$ cat src/rtl/timer_seq_ctrl.sv
// timer_seq_ctrl: walks N rail enables up/down, timing each step with an external counter2.
// Optional watchdog per wait state, enabled by defining TIMER_SEQ_WDT_EN.
module timer_seq_ctrl #(
   parameter  int unsigned NUM_STEPS  = 3,
   parameter  int unsigned MAX_COUNT  = 100,
   parameter  int unsigned WDT_CYCLES = 255,
   localparam int unsigned CNT_W      = $clog2(MAX_COUNT + 1)
) (
   input  logic                         iClk,
   input  logic                         iRst,
   input  logic                         iStart,
   input  logic [NUM_STEPS*CNT_W-1:0]   iDlyTable,
   input  logic                         iDone,
   output logic                         oLoad,
   output logic                         oCntEn,
   output logic                         oCntRst_n,
   output logic [CNT_W-1:0]             oSetCnt,
   output logic [NUM_STEPS-1:0]         oStepEn,
   output logic                         oSeqDone,
   output logic                         oBusy,
   output logic                         oFault
);

   localparam int unsigned IDX_W = (NUM_STEPS > 1) ? $clog2(NUM_STEPS) : 1;
   localparam logic [IDX_W-1:0] LAST_IDX = IDX_W'(NUM_STEPS - 1);

   if (NUM_STEPS < 1 || NUM_STEPS > 16 || MAX_COUNT < 1 || WDT_CYCLES < 1) begin : g_bad_params
      $error("timer_seq_ctrl: parameter out of range");
   end

   typedef enum logic [2:0] {
      S_IDLE,
      S_UP_LOAD,
      S_UP_WAIT,
      S_ON,
      S_DN_LOAD,
      S_DN_WAIT,
      S_FAULT
   } state_e;

   state_e                 state_q, state_d;
   logic [IDX_W-1:0]       idx_q, idx_d;
   logic [NUM_STEPS-1:0]   step_en_q, step_en_d;
   logic                   load_q, load_d;
   logic                   cnt_en_q, cnt_en_d;
   logic                   cnt_rst_n_q, cnt_rst_n_d;
   logic [CNT_W-1:0]       set_cnt_q, set_cnt_d;
   logic                   seq_done_q, seq_done_d;
   logic                   busy_q, busy_d;
   logic                   wait_s;
   logic [CNT_W-1:0]       dly_a [NUM_STEPS];

`ifdef TIMER_SEQ_WDT_EN
   localparam int unsigned WDT_W = $clog2(WDT_CYCLES + 1);
   logic [WDT_W-1:0]       wdt_q, wdt_d;
   logic                   fault_q, fault_d;
   logic                   wdt_expired;

   assign wdt_expired = (wdt_q == WDT_W'(WDT_CYCLES - 1));
`endif

   // Unpack the flat delay table into per-step entries
   always_comb begin
      for (int i = 0; i < NUM_STEPS; i++) begin
         dly_a[i] = iDlyTable[i*CNT_W +: CNT_W];
      end
   end

   always_comb begin
      state_d   = state_q;
      idx_d     = idx_q;
      step_en_d = step_en_q;

      case (state_q)
         S_IDLE: begin
            if (iStart) begin
               state_d = S_UP_LOAD;
               idx_d   = '0;
            end
         end

         S_UP_LOAD, S_UP_WAIT: begin
            // Abort beats a coincident done: the pending step never turns on
            if (!iStart) begin
               if (idx_q == '0) begin
                  state_d = S_IDLE;
               end else begin
                  state_d            = S_DN_LOAD;
                  idx_d              = idx_q - IDX_W'(1);
                  step_en_d[idx_d]   = 1'b0;
               end
            end else if (state_q == S_UP_LOAD) begin
               state_d = S_UP_WAIT;
            end else if (iDone) begin
               step_en_d[idx_q] = 1'b1;
               if (idx_q == LAST_IDX) begin
                  state_d = S_ON;
               end else begin
                  state_d = S_UP_LOAD;
                  idx_d   = idx_q + IDX_W'(1);
               end
            end
`ifdef TIMER_SEQ_WDT_EN
            else if (wdt_expired) begin
               state_d   = S_FAULT;
               step_en_d = '0;
            end
`endif
         end

         S_ON: begin
            if (!iStart) begin
               state_d             = S_DN_LOAD;
               idx_d               = LAST_IDX;
               step_en_d[LAST_IDX] = 1'b0;
            end
         end

         S_DN_LOAD: begin
            state_d = S_DN_WAIT;
         end

         S_DN_WAIT: begin
            if (iDone) begin
               if (idx_q == '0) begin
                  state_d = S_IDLE;
               end else begin
                  state_d          = S_DN_LOAD;
                  idx_d            = idx_q - IDX_W'(1);
                  step_en_d[idx_d] = 1'b0;
               end
            end
`ifdef TIMER_SEQ_WDT_EN
            else if (wdt_expired) begin
               state_d   = S_FAULT;
               step_en_d = '0;
            end
`endif
         end

         S_FAULT: begin
            step_en_d = '0;
            if (!iStart) begin
               state_d = S_IDLE;
               idx_d   = '0;
            end
         end

         default: begin
            state_d   = S_IDLE;
            idx_d     = '0;
            step_en_d = '0;
         end
      endcase

      // Outputs follow the state being entered so they register alongside it
      wait_s      = (state_d == S_UP_WAIT) || (state_d == S_DN_WAIT);
      load_d      = (state_d == S_UP_LOAD) || (state_d == S_DN_LOAD);
      cnt_en_d    = wait_s;
      cnt_rst_n_d = wait_s;
      set_cnt_d   = load_d ? dly_a[idx_d] : '0;
      seq_done_d  = (state_d == S_ON);
      busy_d      = load_d || wait_s;

`ifdef TIMER_SEQ_WDT_EN
      wdt_d   = wdt_q;
      if ((state_q == S_UP_LOAD) || (state_q == S_DN_LOAD)) begin
         wdt_d = '0;
      end else if ((state_q == S_UP_WAIT) || (state_q == S_DN_WAIT)) begin
         wdt_d = wdt_q + WDT_W'(1);
      end
      fault_d = (state_d == S_FAULT);
`endif
   end

   always_ff @(posedge iClk) begin
      if (iRst) begin
         state_q     <= S_IDLE;
         idx_q       <= '0;
         step_en_q   <= '0;
         load_q      <= 1'b0;
         cnt_en_q    <= 1'b0;
         cnt_rst_n_q <= 1'b0;
         set_cnt_q   <= '0;
         seq_done_q  <= 1'b0;
         busy_q      <= 1'b0;
`ifdef TIMER_SEQ_WDT_EN
         wdt_q       <= '0;
         fault_q     <= 1'b0;
`endif
      end else begin
         state_q     <= state_d;
         idx_q       <= idx_d;
         step_en_q   <= step_en_d;
         load_q      <= load_d;
         cnt_en_q    <= cnt_en_d;
         cnt_rst_n_q <= cnt_rst_n_d;
         set_cnt_q   <= set_cnt_d;
         seq_done_q  <= seq_done_d;
         busy_q      <= busy_d;
`ifdef TIMER_SEQ_WDT_EN
         wdt_q       <= wdt_d;
         fault_q     <= fault_d;
`endif
      end
   end

   assign oLoad     = load_q;
   assign oCntEn    = cnt_en_q;
   assign oCntRst_n = cnt_rst_n_q;
   assign oSetCnt   = set_cnt_q;
   assign oStepEn   = step_en_q;
   assign oSeqDone  = seq_done_q;
   assign oBusy     = busy_q;
`ifdef TIMER_SEQ_WDT_EN
   assign oFault    = fault_q;
`else
   assign oFault    = 1'b0;
`endif

endmodule

$ cat config.mk
export PLATFORM = ihp-sg13g2
export DESIGN_NAME = timer_seq_ctrl
export DESIGN_NICKNAME = d
export VERILOG_FILES = /design/src/rtl/timer_seq_ctrl.sv
export SDC_FILE = /design/constraint.sdc
export NUM_CORES = 1
export LEC_CHECK = 0
export BUFFER_PORTS_ARGS = -buffer_cell sg13g2_buf_2
export CORE_ASPECT_RATIO = 0.7
export CORE_MARGIN = 20
export CORE_UTILIZATION = 45
export CTS_BUF_LIST = sg13g2_buf_4 sg13g2_buf_8
export CTS_CLUSTER_SIZE = 5
export DETAILED_ROUTE_END_ITERATION = 6
export PLACE_DENSITY = 0.76
export SYNTH_ARGS = -nofsm -noshare
export SYNTH_HDL_FRONTEND = slang
export SYNTH_SLANG_ARGS = --single-unit
$ cat constraint.sdc
create_clock -name iClk -period 3 [get_ports iClk]
set_input_delay 0.6 -clock iClk [delete_from_list [all_inputs] [get_ports iClk]]
set_output_delay 0.6 -clock iClk [all_outputs]
set_load 0.005 [all_outputs]
* Word level (Yosys, flattened, before mapping)
Cells that the tools add are included.
** Word-level totals
- Word-level logic and storage cells :: 87
- Memories kept :: 0
- Bits in latches :: 0
- ROM bits :: 0
- Register bits after elaboration :: 19
- Memory bits (writable) :: 0
** Operators by class
- Order comparisons :: 5
- Shift-type cells :: 0
- Equal/unequal tests :: 16
- Div/mod/pow operators :: 0
- $mul :: 0
- Add/sub/neg operators :: 2
- Reductions and logical operators :: 13
- Bitwise logic cells :: 7
- Mux-type cells :: 35
** Operators with widths (number)
- $mux 3 :: 13
- $mux 2 :: 10
- $pmux 3 s6 :: 1
- $eq 3x3->1 const B :: 5
- $bmux 7 s2 :: 1
- $mux 7 :: 2
- $eq 3x2->1 const B :: 4
- $pmux 2 s6 :: 1
- $eq 3x1->1 const B :: 2
- $lt 2x3->1 const B :: 2
- $ne 3x3->1 const B :: 2
- $pmux 2 s3 :: 1
- $reduce_or 2->1 :: 3
- $reduce_and 5->1 :: 1
- $demux 1 s2 :: 2
- $ge 2x1->1 const B :: 2
- $ne 2x2->1 const B :: 2
- $pmux 1 s4 :: 1
- $reduce_and 4->1 :: 1
- $and 3x3->3 :: 1
- $ge 3x3->1 const B :: 1
- $logic_not 3->1 :: 1
- $logic_or 1x1->1 :: 3
- $mux 1 :: 3
- other kinds (10) :: 13

* Depth between registers and ports, before layout
Gate-level depths: netlist of the first run.
- Depth after elaboration :: 10
- Depth in mapped cells :: 9
- Depth with buffers taken out :: 7

* Worst setup path after synthesis of the first run
Ideal clock, no wire load.
- Kind :: in2reg
- Start point :: in iDone
- End point :: reg set_cnt_q[0], in the netlist oSetCnt[0]
- Library setup time :: 0.120 ns
- Data arrival time :: 1.377 ns
- Stages :: 7
- Slack :: 1.503 ns
- Path through :: nor2b_1 -> a21o_1 -> a21oi_1 -> or4_1 -> buf_8 -> a221oi_1 -> nand2b_1
** On the way
- Word-level cells in the longest chain between the ends :: 8
** RTL lines
- from (decl) :: RTL line 13 : input logic iDone,
- $mux 2 / $mux 3 (equally long branches) :: RTL line 94 : end else if (iDone) begin
- $mux 2 / $mux 3 (equally long branches) :: RTL line 92 : end else if (state_q == S_UP_LOAD) begin
- $mux 2 / $mux 3 (equally long branches) :: RTL line 84 : if (!iStart) begin
- $pmux 2 s6 / $pmux 3 s6 (equally long branches) :: RTL line 74 : case (state_q)
- $not 2->3 (implied by the code), or another cell as far along :: RTL line 161 : set_cnt_d = load_d ? dly_a[idx_d] : '0;
- $bmux 7 s2 / $logic_or 1x1->1 (equally long branches) :: RTL line 161, 158
- $mux 7 (implied by the code) / $not 1->1 (equally long branches)
- $mux 7 (implied by the code) / $reduce_or 2->1 (equally long branches)
- to (signal assigned) :: RTL line 198 : set_cnt_q <= set_cnt_d;
- to (decl) :: RTL line 47 : logic [CNT_W-1:0] set_cnt_q, set_cnt_d;
Several ways; a longest one is shown, not always the timed one. The select of a mux whose other input is x is not followed.
A chain may end at the register's enable or synchronous reset.

* Worst setup path in the final report of the first run
- Start point :: in iStart
- End point :: reg set_cnt_q[6], in the netlist oSetCnt[6]
** On the way
- Word-level cells in the longest chain between the ends :: 6
** RTL lines
- from (decl) :: RTL line 11 : input logic iStart,
- $mux 2, or another cell as far along :: RTL line 143 : if (!iStart) begin
- $pmux 2 s6 / $pmux 3 s6 (equally long branches) :: RTL line 74
- $not 2->3 (implied by the code), or another cell as far along :: RTL line 161
- $bmux 7 s2 / $logic_or 1x1->1 (equally long branches) :: RTL line 161, 158
- $mux 7 (implied by the code) / $not 1->1 (equally long branches)
- $mux 7 (implied by the code) / $reduce_or 2->1 (equally long branches)
Several ways; a longest one is shown, not always the timed one. The select of a mux whose other input is x is not followed.

==> results.toml, run 1 <==
[power]
clockPowerShare = 0.216
p_seq_frac = 0.654
p_switching_uw = 99.8
powerDensity_nw_per_um2 = 172
peakVddDrop_uv = 1410
p_leak_uw = 0.169
comb_power_share = 0.130
sw_frac_of_total = 0.183
p_int_uw = 446
p_total_uw = 546

[detailed_routing]
vias = 1515
drc = 0
wl_um = 6070
metal4WireLength_um = 113
drt_pass1_iterations = 4
antenna_left = 0
drt-wirelength-per-cell_um = 24.0
route.layer.metal2.wl_um = 2830
drt-initial-drc-count = 125
wl_metal3_um = 3130
post_drt_via_cell_ratio = 5.99

[final_layout]
layout_common_cells = "39 x buf_2, 21 x o21ai_1, 19 x dfrbpq_1, 19 x tiehi, 15 x a21oi_1"
nFillCells = 336
layout_commonest_cell = "buf_2"
area_growth_pct = 12.9
drive_gt1_frac = 0.198
diodes = 0
num-nets-final = 279

[synth]
ys.flop_type = "dfrbpq_1"
ys_ff_latch = 19
synth_area_sq_um = 2810
yosys_warnings = 1
syn_inst = 194
syn_avg_cell_area_sq_um = 14.5
yosysSeqAreaShare = 0.331
ys_types = 35

[die]
dieHeight_um = 106
nWellTaps = 0
rows = 16
core-area_sq_um = 5690
die-area_sq_um = 14300
io_pins = 41
start_util = 0.494
die_w_um = 134

[min_path]
hold_class = "reg2reg"

[critical_path]
cpPeakStageDelay_ps = 310
worstSetupStartpointType = "input port"
worstSetupPathType = "in2reg"
cp_max_fo = 8
cp_top_family = "simple AND/OR/NAND/NOR gates"
cp_num_buf_inv = 3
slowest_stage = "a22oi_1"
required_ps = 3060
crit_chain = "buf_2 -> buf_1 -> inv_1 -> nor4_1 -> o21ai_1 -> a22oi_1 -> nand4_1 -> nand2b_1"
cp-end-kind = "flop"
worstPathArrival_ps = 1850

[sta]
maxSlewViolCount = 0
period_needed_ps = 1790
max_freq_ghz = 0.559
worst_slew_pin_slew_ps = 360
relSlewSlack = 0.856
setup_tns_ps = 0
rsz0062_at_grt = "false"
fin_crit_sh = 0.597
finalHoldViolCount = 0
finalSetupViolCount = 0
drv_fanout = 0
finClkSkew_ps = 4.32

[grt]
antenna_found_initial = 0
gr-total-overflow = 0
groute.usage.overall = 0.0598
grt_pass1_wl_um = 9550
grt_pass1_vias = 1542
grt_max_degree = 9

[job]
max_cap_violations = 0

[clock_network]
numCtsBuffers = 5
clock_path_buffers = 2
postCtsSetupBuffers = 0
clock-sinks = 19
clk_latency_ps = 180
cts_tree = "built"
path_clk_slew_ps = 40
holdBufCountCts = 0
root_buffer = "buf_4"
cts_resized = 0
h-tree-depth = 2

[outcome]
status = "complete, no violations"

[placement]
hpwl_um = 5070
place.gp.congestion = 0.497
io_buffers = 39
==> logic make-up (layout without fill, tap and decap cells) <==
logic type             count (synthesis)  count (layout)  synth area share
flip-flops                            19              19             0.331
buffers and inverters                 26              67             0.129
multiplexers                           1               1           0.00646
AO/OA/AOI/OAI                         58              58             0.217
XOR/XNOR                               1               1           0.00517
other                                  2              20           0.00517
AND/OR/NAND/NOR                       87              87             0.306
==> path summary, 6_finish.rpt <==
path | startpoint | to | slack (ps) | cells after the start
worst max register to register | state_q[0] | oSetCnt[1] | 1250 | 8
worst max-delay path | iStart | oSetCnt[6] | 1210 | 8
worst min register to register | oStepEn[1] | oStepEn[1] | 310 | 2
worst min-delay path | oStepEn[1] | oStepEn[1] | 310 | 2
==> cell type report <==
class	count	area [sq um]	share of cell area
clock buffer	5	72.6	0.0229
clock inverter	1	5.44	0.00172
inverter	8	61.7	0.0195
multi-input combinational	147	1500	0.473
sequential	19	931	0.293
tie	20	145	0.0458
timing repair buffer	53	455	0.144
==> synthesized netlist by cell type (6+ instances only) <==
master | instances | share of area
o21ai_1 | 21 | 0.068
dfrbpq_1 | 19 | 0.33
a21oi_1 | 15 | 0.048
nand2b_1 | 13 | 0.042
nand2_1 | 10 | 0.026
a221oi_1 | 9 | 0.047
nand4_1 | 9 | 0.035
a22oi_1 | 8 | 0.031
and3_1 | 8 | 0.036
nor2_1 | 8 | 0.021
nor3_1 | 8 | 0.026
and4_1 | 7 | 0.036
buf_1 | 7 | 0.018
nand3_1 | 7 | 0.023
inv_1 | 6 | 0.012
==> power groups by stage <==
stage	Combinational (uW)	Sequential [uW]	Clock [uW]
after floorplan	53.9	360	0
after global placement	69.8	361	0
after detailed placement	69.7	361	0
after CTS	69.9	357	123
after global routing	78.4	357	135
final	70.9	357	118
==> per-stage QoR <==
step | util | hold WS [ps] | setup slack, ps | area [sq um] | std cells
2_1_floorplan | - | 288 | 1500 | 2940 | 212
3_3_place_gp | 0.544 | 301 | 1100 | 3090 | 247
3_5_place_dp | 0.544 | 304 | 1030 | 3090 | 247
4_1_cts | 0.557 | 315 | 1220 | 3170 | 253
5_1_grt | 0.557 | 341 | 1130 | 3170 | 253
6_report | 0.557 | 309 | 1210 | 3170 | 253
==> worst reg2reg max path: stages (launching register included) <==
cell and delay, ps:
dfrbpq_1 260, buf_1 200, buf_1 210, nand2_1 140
nand2_1 100, a21oi_1 90, or4_1 380, a221oi_1 150
nand2b_1 110
==> layer usage <==
layer,track usage,vias to the layer above,share of wire
Metal1,-,818,-
Metal2,0.133,662,0.47
Metal3,0.109,35,0.52
Metal4,0,0,0.019
Metal5,0,-,0
==> registers in the layout, summed over array words and instances (netlist names) <==
name,cells
idx_q,2
oBusy,1
oLoad,1
oSeqDone,1
oCntRst_n,1
state_q,3
oSetCnt,7
oStepEn,3
Note: power is estimated with default switching activity, not from simulation.
==> run 2: changes to the inputs <==
PLACE_DENSITY = 0.79   (was 0.76)
clock period = 1.5 ns   (was 3 ns; I/O delays follow)
==> run 2 against run 1 <==
Largest power group unchanged. Die area stayed put. Clock skew is 8.0 ps higher. Flip-flop and latch count stayed put. First-iteration DRC count is 25% lower.
==> results.toml, run 2 (synthesized netlist as in run 1, its figures left out) <==
[die]
die-area_sq_um = 14300
dieHeight_um = 106
start_util = 0.494
core-area_sq_um = 5690
nWellTaps = 0
die_w_um = 134
rows = 16
io_pins = 41

[placement]
place.gp.congestion = 0.504
hpwl_um = 4970
io_buffers = 39
dp.cells = 258
dpl_cell_area_sq_um = 3200

[final_layout]
layout_common_cells = "43 x buf_2, 21 x o21ai_1, 19 x tiehi, 19 x buf_1, 18 x dfrbpq_1"
nFillCells = 363
fin_util = 0.577
drive_gt1_frac = 0.216
layout_commonest_cell = "buf_2"
num-nets-final = 290
area_growth_pct = 16.9
ff_latch_area_sq_um = 933
stdcell_area_sq_um = 3280
multi_input_area_sq_um = 1500
instances_no_fill = 264
largest_reg_flops = 7
diodes = 0

[detailed_routing]
drc = 0
vias = 1567
antenna_left = 0
drt-wirelength-per-cell_um = 23.1
drt_pass1_iterations = 4
post_drt_via_cell_ratio = 5.94
wl_um = 6090
drt-initial-drc-count = 94

[clock_network]
cts_tree = "built"
holdBufCountCts = 0
h-tree-depth = 2
numCtsBuffers = 5
clock-sinks = 19
root_buffer = "buf_4"
postCtsSetupBuffers = 0
cts_resized = 0
clk_latency_ps = 190
path_clk_slew_ps = 40
clock_path_buffers = 2

[critical_path]
crit_cells = 8
cp_max_fo = 8
cpPeakStageDelay_ps = 240
cp-end-kind = "flop"
cp_top_family = "simple AND/OR/NAND/NOR gates"
worstPathArrival_ps = 1460
worstRegToRegCells = 8
slowest_stage = "or4_1"
worstSetupPathType = "reg2reg"
crit_chain = "buf_2 -> nand2b_1 -> and2_1 -> a221oi_1 -> or4_1 -> buf_4 -> a221oi_1 -> nand2b_1"
cp_num_buf_inv = 2
required_ps = 1570
worstSetupStartpointType = "flop"

[power]
peakVddDrop_uv = 1830
p_leak_uw = 0.159
powerDensity_nw_per_um2 = 338
p_total_uw = 1110

[sta]
max_freq_ghz = 0.718
finalHoldViolCount = 0
finClkSkew_ps = 12.3
relSlewSlack = 0.891
finalSetupViolCount = 0
setup_tns_ps = 0
maxSlewViolCount = 0
period_needed_ps = 1390
worst_slew_pin_slew_ps = 272
drv_fanout = 0
fin_crit_sh = 0.929
rsz0062_at_grt = "false"

[grt]
grt_pass1_wl_um = 9450
groute.usage.overall = 0.0594
antenna_found_initial = 0
grt_pass1_vias = 1637
gr-total-overflow = 0
grt_max_degree = 9

[outcome]
status = "complete, no violations"

[min_path]
hold_class = "in2reg"
whs_path_depth = 2

[job]
max_cap_violations = 0
## run 2: changes by cell type in the layout (fill, tap and decap cells not counted), sizes merged
cell | previous run | this run
buf | 58 | 69
## run 2: through the flow
stage / hold WS, ps / setup WS [ps]
detailed placement: 304 / 70.4
floorplan: 288 / 303
CTS: 275 / 73.6
finish: 281 / 106
global placement: 302 / 73.5
global route: 275 / 3.24
## run 2: path summary, 6_finish.rpt
check | from | slack [ps] | to
max | state_q[1] | 110 | oSetCnt[1]
min reg2reg | oStepEn[1] | 310 | oStepEn[1]
max reg2reg | state_q[1] | 110 | oSetCnt[1]
min | iRst | 280 | state_q[1]
## run 2: layout make-up
class,instances,area share
tie cells,20,0.0442
clock inverters,1,0.00166
multi-input cells,147,0.457
flip-flops and latches,19,0.284
repair buffers,64,0.172
clock buffers,5,0.0221
inverters,8,0.0188
## run 2: layer usage
metal / up-vias / routed length, um / GRT usage
Metal1: 844 / - / -
Metal2: 694 / 2930 / 0.136
Metal3: 29 / 3040 / 0.105
Metal4: 0 / 130 / 0.00136
Metal5: - / 0 / 0
## run 2: worst register-to-register path, delay by kind of cell (launching register included)
family / cells / stage delay, ps
buf+inv: 2 / 250
compound gates: 2 / 240
flops: 1 / 200
simple gates: 4 / 580
## run 2: where the power goes
part	internal, uW	switching (uW)
Sequential	708	5.93
Clock	125	120
Combinational	66.1	84.1
==> run 3: changes to the inputs <==
CORE_ASPECT_RATIO = 0.9   (was 0.7)
==> run 3 against run 2 <==
First-iteration DRC count grew 27%. Worst hold slack gained 8.9 ps. Critical path type unchanged. Fmax shrank 0.37%. Register-to-register slack is essentially flat. Non-clock buffer count grew 1. Combinational power is essentially flat. Count of clock-buffer cells in the layout is the same. Clock power shrank 3%. Setup slack lost 5.2 ps. Largest cell class unchanged. Power shrank 1.1%. Largest power group unchanged. Clock skew shrank 4.1 ps.
==> results.toml, run 3 (synthesized netlist as in run 1, its figures left out) <==
[outcome]
status = "complete, no violations"

[detailed_routing]
drc = 0
antenna_left = 0
vias = 1592
drt-wirelength-per-cell_um = 21.5
drt_pass1_iterations = 4
post_drt_via_cell_ratio = 6.01
drt-initial-drc-count = 119
wl_um = 5710

[power]
comb_power_share = 0.135
p_seq_frac = 0.650
p_switching_uw = 199
p_leak_uw = 0.182
peakVddDrop_uv = 2010
sw_frac_of_total = 0.181
clockPowerShare = 0.215
p_int_uw = 898
powerDensity_nw_per_um2 = 334

[sta]
final.setup.worst_slack_ps = 101
relSlewSlack = 0.888
finClkSkew_ps = 8.22
finalSetupViolCount = 0
worst_slew_pin_slew_ps = 282
finalHoldViolCount = 0
setup_tns_ps = 0
period_needed_ps = 1400
maxSlewViolCount = 0
drv_fanout = 0
fin_crit_sh = 0.932
max_freq_ghz = 0.715

[critical_path]
required_ps = 1560
worstRegToRegCells = 7
crit_start = "state_q[0]"
reg2reg_slack_ps = 100
worstPathArrival_ps = 1460
worstSetupStartpointType = "flop"
cp_max_fo = 8
cp-end-kind = "flop"
worstSetupPathType = "reg2reg"
r2r-start = "state_q[0]"
worst_r2r_endpoint = "oSetCnt[0]"

[die]
die-area_sq_um = 14200
start_util = 0.471
core-area_sq_um = 5960
dieHeight_um = 115
die_w_um = 123
nWellTaps = 0
io_pins = 41
rows = 19

[clock_network]
path_clk_slew_ps = 40
h-tree-depth = 2
holdBufCountCts = 0
root_buffer = "buf_4"
clk_latency_ps = 190
cts_tree = "built"
numCtsBuffers = 5
clock_path_buffers = 2
clock-sinks = 19

[final_layout]
layout_commonest_cell = "buf_2"
drive_gt1_frac = 0.215
layout_common_cells = "42 x buf_2, 21 x o21ai_1, 21 x buf_1"
fin_util = 0.550
largest_reg_flops = 7
diodes = 0
num-nets-final = 291
area_growth_pct = 16.9

[min_path]
hold_class = "in2reg"
whs_path_depth = 2
holdPathEnd = "oStepEn[0]"
worstHoldStart = "iRst"

[job]
max_cap_violations = 0

[placement]
pre_cts_ws_ps = 24.8
io_buffers = 39
hpwl_um = 4650
place.gp.congestion = 0.506

[grt]
grt_pass1_vias = 1545
antenna_found_initial = 0
grt_pass1_wl_um = 9240
gr-total-overflow = 0
grt_max_degree = 9
groute.usage.overall = 0.0561
-- run 3: cell types whose count changed in the layout (fill, tap and decap cells not counted), sizes merged --
cell	change
buf	+1
-- run 3: cell type report --
cell class | count | area [sq um]
clock inverter | 1 | 5.44
timing repair buffer | 65 | 562
tie | 20 | 145
multi-input combinational | 147 | 1500
sequential | 19 | 933
fill | 350 | 2680
clock buffer | 5 | 72.6
inverter | 8 | 61.7
-- run 3: critical path: stages, from the launching register on --
cell,delay [ps]
dfrbpq_1,200
buf_2,130
nor3_1,50
o21ai_1,120
nand3_1,150
or4_2,360
a221oi_1,150
nand2b_1,110
-- run 3: metrics by stage --
stage | instance area [sq um] | power (uW) | cells | hold slack (ps)
2_1_floorplan | 2940 | 829 | 212 | 288
3_3_place_gp | 3170 | 862 | 257 | 295
3_5_place_dp | 3170 | 864 | 257 | 309
4_1_cts | 3250 | 1100 | 263 | 280
5_1_grt | 3280 | 1140 | 265 | 279
6_report | 3280 | 1100 | 265 | 290
-- run 3: repair_timing --
action / 4_1_cts / 5_1_grt
endpoints found under the setup margin: 0 / 7
setup buffers: 0 / 2
resized for setup: 0 / 7
-- run 3: power groups by stage --
stage	clock, uW	sequential [uW]	combinational (uW)
floorplan	0	721	108
global placement	0	721	142
detailed placement	0	721	143
CTS	245	712	144
global route	267	713	164
finish	236	713	148
-- run 3: worst max-delay path by stage --
| stage | endpoint | slack, ps | depth (start not counted) |
|---|---|---|---|
| 6_report | oSetCnt[0] | 100 | 7 |
| 5_1_grt | oSetCnt[1] | -10 | 7 |
| 3_3_place_gp | oSetCnt[0] | 80 | 7 |
| 4_1_cts | oSetCnt[1] | 20 | 7 |
| 3_5_place_dp | oSetCnt[1] | 20 | 7 |
| 2_1_floorplan | oSetCnt[0] | 300 | 7 |
-- run 3: layer usage --
layer / global-route usage / wire, um / vias to the layer above
Metal4: 0 / 199 / 0
Metal1: - / - / 846
Metal5: 0 / 0 / -
Metal3: 0.0864 / 2550 / 47
Metal2: 0.148 / 2960 / 699
